$ cat src/rtl/dspl_drv_ndig.sv
// N-digit multiplexed 7-segment driver: tick-free slot scanning with
// inter-digit blanking, global PWM brightness and per-digit blink.
module dspl_drv_ndig #(
    parameter int N_DIG       = 8,
    parameter int CLK_HZ      = 100000000,
    parameter int SLOT_HZ     = 1000,
    parameter int BLANK_CYC   = 1000,
    parameter int BRIGHT_W    = 4,
    parameter int BLINK_SCANS = 62
) (
    input  logic                 i_clk,
    input  logic                 i_rst_n,
    input  logic [6*N_DIG-1:0]   i_digits,
    input  logic [N_DIG-1:0]     i_blink_en,
    input  logic [BRIGHT_W-1:0]  i_brightness,
    output logic [N_DIG-1:0]     o_an,
    output logic [7:0]           o_dec_ddp
);

    localparam int SLOT   = CLK_HZ / SLOT_HZ;
    localparam int SLOT_W = (SLOT > 1) ? $clog2(SLOT) : 1;
    localparam int IDX_W  = $clog2(N_DIG);
    localparam int SCAN_W = (BLINK_SCANS > 1) ? $clog2(BLINK_SCANS) : 1;

    logic [SLOT_W-1:0]   r_slotCnt;
    logic [IDX_W-1:0]    r_idx;
    logic [BRIGHT_W-1:0] r_pwm;
    logic [SCAN_W-1:0]   r_scanCnt;
    logic                r_hidden;
    logic [5:0]          r_digLat;
    logic                r_blinkLat;
    logic [BRIGHT_W-1:0] r_brightLat;

    logic                w_slotStart;
    logic                w_slotEnd;
    logic                w_scanEnd;
    logic [5:0]          w_liveDig;
    logic [5:0]          w_dig;
    logic                w_blink;
    logic [BRIGHT_W-1:0] w_bright;
    logic                w_on;
    logic                w_lit;
    logic                w_show;
    logic [6:0]          w_seg;
    logic [N_DIG-1:0]    w_anNext;
    logic [7:0]          w_ddpNext;

    assign w_slotStart = (r_slotCnt == '0);
    assign w_slotEnd   = (r_slotCnt == SLOT_W'(SLOT - 1));
    assign w_scanEnd   = w_slotEnd && (r_idx == IDX_W'(N_DIG - 1));
    assign w_liveDig   = i_digits[6*int'(r_idx) +: 6];

    // Slot cycle 0 uses the live inputs (the same values being latched),
    // later cycles use the snapshot so mid-slot changes are ignored.
    assign w_dig    = w_slotStart ? w_liveDig : r_digLat;
    assign w_blink  = w_slotStart ? i_blink_en[r_idx] : r_blinkLat;
    assign w_bright = w_slotStart ? i_brightness : r_brightLat;

    assign w_on   = (r_slotCnt >= SLOT_W'(BLANK_CYC));
    assign w_lit  = (w_bright == '1) || (r_pwm < w_bright);
    assign w_show = w_on && w_dig[5] && w_lit && !(w_blink && r_hidden);

    // Slot counter, digit index and blink scan/phase bookkeeping.
    always_ff @(posedge i_clk or negedge i_rst_n) begin
        if (!i_rst_n) begin
            r_slotCnt <= '0;
            r_idx     <= '0;
            r_scanCnt <= '0;
            r_hidden  <= 1'b0;
        end else if (w_slotEnd) begin
            r_slotCnt <= '0;
            if (w_scanEnd) begin
                r_idx <= '0;
                if (r_scanCnt == SCAN_W'(BLINK_SCANS - 1)) begin
                    r_scanCnt <= '0;
                    r_hidden  <= ~r_hidden;
                end else begin
                    r_scanCnt <= r_scanCnt + 1'b1;
                end
            end else begin
                r_idx <= r_idx + 1'b1;
            end
        end else begin
            r_slotCnt <= r_slotCnt + 1'b1;
        end
    end

    // Free-running PWM phase counter for brightness.
    always_ff @(posedge i_clk or negedge i_rst_n) begin
        if (!i_rst_n) begin
            r_pwm <= '0;
        end else begin
            r_pwm <= r_pwm + 1'b1;
        end
    end

    // Snapshot the current digit's inputs at the start of each slot.
    always_ff @(posedge i_clk or negedge i_rst_n) begin
        if (!i_rst_n) begin
            r_digLat    <= '0;
            r_blinkLat  <= 1'b0;
            r_brightLat <= '0;
        end else if (w_slotStart) begin
            r_digLat    <= w_liveDig;
            r_blinkLat  <= i_blink_en[r_idx];
            r_brightLat <= i_brightness;
        end
    end

    // Hex to active-low segments a..g.
    always_comb begin
        w_seg = 7'b1111111;
        case (w_dig[4:1])
            4'h0: w_seg = 7'b0000001;
            4'h1: w_seg = 7'b1001111;
            4'h2: w_seg = 7'b0010010;
            4'h3: w_seg = 7'b0000110;
            4'h4: w_seg = 7'b1001100;
            4'h5: w_seg = 7'b0100100;
            4'h6: w_seg = 7'b0100000;
            4'h7: w_seg = 7'b0001111;
            4'h8: w_seg = 7'b0000000;
            4'h9: w_seg = 7'b0000100;
            4'hA: w_seg = 7'b0001000;
            4'hB: w_seg = 7'b1100000;
            4'hC: w_seg = 7'b0110001;
            4'hD: w_seg = 7'b1000010;
            4'hE: w_seg = 7'b0110000;
            4'hF: w_seg = 7'b0111000;
            default: w_seg = 7'b1111111;
        endcase
    end

    // Next anode/cathode pattern: all dark during blanking, one anode at most.
    always_comb begin
        w_anNext  = '1;
        w_ddpNext = 8'hFF;
        if (w_on) begin
            w_ddpNext = {w_seg, w_dig[0]};
        end
        if (w_show) begin
            w_anNext[r_idx] = 1'b0;
        end
    end

    // Registered pin drivers, forced dark asynchronously on reset.
    always_ff @(posedge i_clk or negedge i_rst_n) begin
        if (!i_rst_n) begin
            o_an      <= '1;
            o_dec_ddp <= 8'hFF;
        end else begin
            o_an      <= w_anNext;
            o_dec_ddp <= w_ddpNext;
        end
    end

endmodule

$ cat config.mk
export PLATFORM = ihp-sg13g2
export DESIGN_NAME = dspl_drv_ndig
export DESIGN_NICKNAME = d
export VERILOG_FILES = /design/src/rtl/dspl_drv_ndig.sv
export SDC_FILE = /design/constraint.sdc
export NUM_CORES = 1
export LEC_CHECK = 0
export BUFFER_PORTS_ARGS = -buffer_cell sg13g2_buf_4
export CORE_AREA = 18 18 128 131
export DETAILED_ROUTE_END_ITERATION = 6
export DIE_AREA = 0 0 146 149
export PLACE_DENSITY = 0.79
export RECOVER_POWER = 25
export SLEW_MARGIN = 20
export SYNTH_ARGS = -nofsm -noshare
export SYNTH_HDL_FRONTEND = slang
export SYNTH_SLANG_ARGS = --single-unit
$ cat constraint.sdc
create_clock -name i_clk -period 3.6 [get_ports i_clk]
set_input_delay 0.36 -clock i_clk [delete_from_list [all_inputs] [get_ports i_clk]]
set_output_delay 0.36 -clock i_clk [all_outputs]
set_load 0.02 [all_outputs]
==> results.json, run 1 <==
{
  "tightest_slew_ps": 477,
  "avgRoutedWirePerCell_um": 25.8,
  "failed_checks": "fanout limit",
  "vias": 2703,
  "holdCritPathClass": "in -> reg",
  "hpwl_um": 9240,
  "crit_path_end": "o_an[6]$_DFF_PN1_",
  "period_share_pct": 60.7,
  "core_um2": 12000,
  "drv_slew": 0,
  "overflow": 0,
  "cp-startpoint": "r_slotCnt[0]$_DFF_PN0_",
  "drtIter0Drc": 190,
  "r2r_end": "o_an[6]$_DFF_PN1_",
  "cts_sinks": 58,
  "routed_via_density": 6.12,
  "gr-usage-all-layers_pct": 7.63,
  "post-route-util_pct": 61.8,
  "path_max_fanout": 8,
  "skew_ps": 4.87,
  "drc_errors": 0,
  "first_pass_iters": 4,
  "cts_resized": 0,
  "core.rowCount": 29,
  "synthCells": 339,
  "r2r_slack_ps": 1410,
  "n_tap_cell": 0,
  "maxCapViolCount": 0,
  "timing.final.ws_setup_ps": 1410,
  "rsz0062_at_grt": "no",
  "grt_start_max_net_pins": 17,
  "htreeDepth": 4,
  "powerDensity_nw_per_um2": 199,
  "fp.dieH_um": 149,
  "drt_wl_total_um": 11400,
  "area_delta_synth_final_pct": 25.3,
  "p_leak_nw": 333,
  "nNetsFinal": 500,
  "clockBufferDepth": 2,
  "mappedNetlistArea_um2": 5920,
  "tritoncts": "built",
  "yosysWarnings": 1,
  "hold_viol_final": 0,
  "wl_metal2_um": 6920,
  "clock_latency_ps": 330,
  "clock-root-buffer": "buf_4",
  "fin_crit_ps": 2190,
  "worstReg2RegStart": "r_slotCnt[0]$_DFF_PN0_",
  "grt_pass1_wl_um": 18300,
  "max_freq_mhz": 457,
  "antenna_found_initial": 0,
  "route.top_layer_used": "Metal4",
  "cp.required_ps": 3790,
  "ant_nets": 0,
  "synth_nets": 401,
  "finalSetupTns_ps": 0,
  "max_slew_margin_pct": 81.0,
  "fillCellCount": 622,
  "arrival_ps": 2370,
  "ys_types": 32,
  "initial_utilization_pct": 49.3,
  "wl_metal3_um": 4140,
  "end_kind": "flip-flop",
  "crit_type": "reg -> reg",
  "grt_pass1_vias": 2726,
  "synth_seq_cells": 58,
  "clk_pin_slew_ps": 30,
  "antenna_cells": 0,
  "start_kind": "flip-flop",
  "drive_gt1_share_pct": 22.2,
  "io_pins": 78,
  "status": "complete, but fails checks",
  "die_area_um2": 21800,
  "ys_seq_area_share_pct": 48.0,
  "gp_congestion": 0.523,
  "cts_setup_buffers": 0,
  "dr_wl_metal4_um": 330,
  "syn_avg_cell_area_um2": 17.5,
  "reg2regPathDepth": 8,
  "cts_hold_buf": 0,
  "finalSetupViolCount": 0,
  "cts_buffers": 17,
  "die_w_um": 146,
  "vdd.ir_drop.worst_uv": 2860,
  "drv_fanout": 1,
  "numPortBuffers": 77,
  "dp_slack_ps": 1450
}
cell families (layout without fill, tap and decap cells):
family,Yosys count,after routing,synth area share (%)
xor+xnor,22,22,5.39
compound gates,52,52,9.10
simple gates,132,132,20.3
buf+inv,50,153,6.13
mux,25,25,11.0
flops,58,58,48.0
worst min path at each step:
stage                          start                        to  slack [ps]  cells after the start
6_report             i_brightness[1]  r_brightLat[1]$_DFF_PN0_         240                      2
5_1_grt              i_brightness[0]  r_brightLat[0]$_DFF_PN0_         220                      2
4_1_cts              i_brightness[1]  r_brightLat[1]$_DFF_PN0_         230                      2
3_5_place_dp   r_digLat[5]$_DFF_PN0_     r_digLat[5]$_DFF_PN0_         290                      2
3_3_place_gp   r_digLat[5]$_DFF_PN0_     r_digLat[5]$_DFF_PN0_         280                      2
2_1_floorplan  r_digLat[5]$_DFF_PN0_     r_digLat[5]$_DFF_PN0_         260                      2
registers in the layout, summed over array words and instances (netlist names):
register,count
o_an,8
r_blinkLat,1
r_slotCnt,17
o_dec_ddp,8
r_pwm,4
r_hidden,1
r_idx,3
r_scanCnt,6
r_brightLat,4
r_digLat,6
metrics by stage:
stage / instances / area, um2 / power [mW] / hold WS, ps
3_3_place_gp: 419 / 7000 / 0.952 / 276
5_1_grt: 442 / 7420 / 1.52 / 221
4_1_cts: 442 / 7420 / 1.48 / 227
6_report: 442 / 7420 / 1.47 / 240
2_1_floorplan: 339 / 5920 / 0.903 / 264
3_5_place_dp: 419 / 7000 / 0.954 / 292
power by group:
| part | switching (mW) | total (mW) | internal, mW |
|---|---|---|---|
| Combinational | 0.0294 | 0.0765 | 0.0470 |
| Clock | 0.187 | 0.526 | 0.339 |
| Sequential | 0.00185 | 0.870 | 0.868 |
placed cells by master, fill, tap and decap left out:
cell,count
a21o_1,4
a21oi_1,15
a21oi_2,2
a221oi_1,7
a22oi_1,2
and2_1,10
and3_1,1
and4_1,5
buf_1,20
buf_4,77
buf_8,16
dfrbpq_1,58
inv_1,40
mux2_1,15
mux4_1,10
nand2_1,19
nand2b_1,6
nand3_1,22
nand3b_1,3
nand4_1,7
nor2_1,33
nor2b_1,6
nor3_1,13
nor3_2,1
nor4_1,1
nor4_2,2
o21ai_1,22
or3_1,2
or4_1,1
xnor2_1,16
xor2_1,6
final cells by class:
class / count / area (um2) / share of cell area (%)
clock buffer: 17 / 392 / 5.29
inverter: 34 / 185 / 2.50
sequential: 58 / 2840 / 38.3
timing repair buffer: 96 / 1250 / 16.8
clock inverter: 6 / 32.7 / 0.440
multi-input combinational: 231 / 2720 / 36.6
cells in the mapped netlist:
cell / instances / area (um2)
a21oi_2: 2 / 29.0
buf_1: 4 / 29.0
and4_1: 5 / 72.6
nand2b_1: 6 / 54.4
nand3_1: 22 / 200
and3_1: 1 / 12.7
xnor2_1: 16 / 232
buf_4: 2 / 29.0
and2_1: 10 / 90.7
or4_1: 1 / 14.5
or3_1: 2 / 25.4
a21o_1: 4 / 50.8
a22oi_1: 2 / 21.7
o21ai_1: 22 / 200
nand4_1: 7 / 76.2
nor4_2: 2 / 43.5
xor2_1: 6 / 87.1
nor3_2: 1 / 16.3
a21oi_1: 15 / 136
nor2_1: 33 / 240
nor3_1: 13 / 118
buf_2: 8 / 72.6
nor2b_1: 6 / 54.4
nand3b_1: 3 / 38.1
mux4_1: 10 / 381
inv_1: 34 / 185
nor4_1: 1 / 10.9
buf_8: 2 / 47.2
mux2_1: 15 / 272
nand2_1: 19 / 138
a221oi_1: 7 / 102
dfrbpq_1: 58 / 2840
worst max-delay path, cell delays in order, from the launching register on:
cell	delay, ps
dfrbpq_1	220
nor4_1	230
nand4_1	400
nor2_1	240
buf_1	240
mux2_1	150
o21ai_1	50
a221oi_1	400
nor2_1	120
routing by layer:
| layer | global-route usage (%) | up-vias |
|---|---|---|
| Metal3 | 9.80 | 63 |
| Metal2 | 22.6 | 1204 |
| Metal1 | - | 1436 |
| Metal4 | 0 | 0 |
| Metal5 | 0 | - |
No activity file was read; power rests on OpenSTA's default activity.
==> inputs of run 2 (changes only) <==
- PLACE_DENSITY: 0.79 -> 0.82
- clock period: 3.6 -> 2 ns (I/O delays scaled with it)
==> run 2 against run 1 <==
  * The flow still finishes with violations (fanout limit)
  * Via count up 0.92%
  * Total power up 80%
  * First-iteration DRC count up 7.4%
  * Non-clock buffer count up 5
  * Worst setup slack worse by 1300 ps
  * Worst hold slack worse by 150 ps
  * Global-route usage up 0.14 points
==> results.json, run 2 (synthesis gave the netlist of run 1 again) <==
{
  "drt_wl_total_um": 11600,
  "area_delta_synth_final_pct": 25.9,
  "holdCritPathClass": "in -> reg",
  "max_slew_margin_pct": 83.7,
  "grt_pass1_vias": 2705,
  "crit_chain": "nor4_1, nand4_1, nor2_1, buf_1, a21o_1, inv_1, nor2_1, mux4_1, nor2_1",
  "p_seq_share_pct": 59.1,
  "reg2regPathDepth": 9,
  "start_kind": "flip-flop",
  "swShare_pct": 14.7,
  "initial_utilization_pct": 49.3,
  "fp.dieH_um": 149,
  "clock_latency_ps": 330,
  "cp.required_ps": 2200,
  "htreeDepth": 4,
  "cts_resized": 0,
  "cts_setup_buffers": 0,
  "p_leak_nw": 335,
  "drive_gt1_share_pct": 22.4,
  "skew_ps": 2.39,
  "path_max_fanout": 8,
  "crit_path_frequent_cell": "nor2_1",
  "routed_via_density": 6.10,
  "multi_input_area_um2": 2720,
  "combinationalPowerShare_pct": 5.3,
  "max_freq_mhz": 541,
  "first_pass_iters": 4,
  "cts_sinks": 58,
  "vias": 2728,
  "cpPeakStageDelay_ps": 280,
  "finalSetupViolCount": 0,
  "nNetsFinal": 505,
  "dp.cells": 424,
  "internal_power_mw": 2.26,
  "hpwl_um": 9470,
  "core_um2": 12000,
  "hold_slack_ps": 85.7,
  "end_kind": "flip-flop",
  "cts_hold_buf": 0,
  "tritoncts": "built",
  "crit_type": "reg -> reg",
  "clk_pin_slew_ps": 30,
  "drc_errors": 0,
  "gr-usage-all-layers_pct": 7.77,
  "fillCellCount": 609,
  "ant_nets": 0,
  "period_share_pct": 92.4,
  "overflow": 0,
  "vdd.ir_drop.worst_uv": 4820,
  "avgRoutedWirePerCell_um": 26.0,
  "n_tap_cell": 0,
  "maxCapViolCount": 0,
  "clockBufferDepth": 2,
  "die_area_um2": 21800,
  "tightest_slew_ps": 409,
  "regArea_um2": 2840,
  "grt_start_max_net_pins": 17,
  "power.total_mw": 2.65,
  "antenna_cells": 0,
  "drv_slew": 0,
  "regMostFlops": "r_slotCnt",
  "drtIter0Drc": 204,
  "gp_congestion": 0.525,
  "clock-root-buffer": "buf_4",
  "switchingPower_uw": 390,
  "hold_depth": 2,
  "final_cells": 447,
  "top_regs": "r_slotCnt (17), o_an (8), o_dec_ddp (8)",
  "numPortBuffers": 77,
  "grt_pass1_wl_um": 18500,
  "status": "complete, but fails checks",
  "die_w_um": 146,
  "drv_fanout": 1,
  "hold_viol_final": 0,
  "core.rowCount": 29,
  "worst_path_max_delay_cell": "nor4_1",
  "cts_buffers": 17,
  "failed_checks": "fanout limit",
  "final_common_cell": "buf_4",
  "clkPwrFrac_pct": 35.5,
  "largest_reg_flops": 17,
  "antenna_found_initial": 0,
  "rsz0062_at_grt": "no",
  "final_cell_mix": "77 x buf_4, 58 x dfrbpq_1, 40 x inv_1",
  "io_pins": 78,
  "fin_crit_ps": 1850,
  "arrival_ps": 2050,
  "powerDensity_nw_per_um2": 355,
  "finalSetupTns_ps": 0
}
run 2: stage by stage:
step                setup slack (ps)  cell area [um2]  utilization [%]
floorplan                        438             5920                -
global placement                 294             7040             58.7
detailed placement               194             7040             58.7
CTS                              196             7460             62.2
global route                    18.8             7460             62.1
finish                           152             7460             62.1
run 2: final cells by class:
type	instances	share of cell area, %
flip-flops and latches	58	38.1
multi-input cells	231	36.4
repair buffers	101	17.3
clock buffers	17	5.26
inverters	34	2.48
clock inverters	6	0.438
run 2: layer usage:
| layer | track usage, % | vias to the layer above | routed length (um) |
|---|---|---|---|
| Metal5 | 0 | - | 0 |
| Metal4 | 0 | 0 | 310 |
| Metal3 | 9.60 | 72 | 4270 |
| Metal1 | - | 1441 | - |
| Metal2 | 23.5 | 1215 | 7060 |
run 2: worst max-delay path: cells and delay by family, from the launching register on:
| family | cells | cell delay (ps) |
|---|---|---|
| flip-flops | 1 | 210 |
| buffers and inverters | 2 | 320 |
| AO/OA/AOI/OAI | 1 | 190 |
| multiplexers | 1 | 190 |
| AND/OR/NAND/NOR | 5 | 810 |
run 2: worst paths after layout:
path                            slack, ps                   start                        to
worst max-delay path                  150  r_slotCnt[0]$_DFF_PN0_    o_dec_ddp[4]$_DFF_PN1_
worst min-delay path                   90         i_brightness[0]  r_brightLat[0]$_DFF_PN0_
worst max register to register        150  r_slotCnt[0]$_DFF_PN0_    o_dec_ddp[4]$_DFF_PN1_
worst min register to register        290   r_digLat[5]$_DFF_PN0_     r_digLat[5]$_DFF_PN0_
max in group asynchronous            1200                 i_rst_n   r_slotCnt[15]$_DFF_PN0_
min in group asynchronous             160                 i_rst_n   r_slotCnt[10]$_DFF_PN0_
run 2: power by group through the flow:
| stage | registers, mW | logic, mW | clock network (mW) |
|---|---|---|---|
| final | 1.57 | 0.141 | 0.941 |
| after global routing | 1.57 | 0.152 | 1.01 |
| after CTS | 1.57 | 0.141 | 0.958 |
| after detailed placement | 1.58 | 0.141 | 0 |
| after global placement | 1.58 | 0.137 | 0 |
| after floorplan | 1.58 | 0.0460 | 0 |
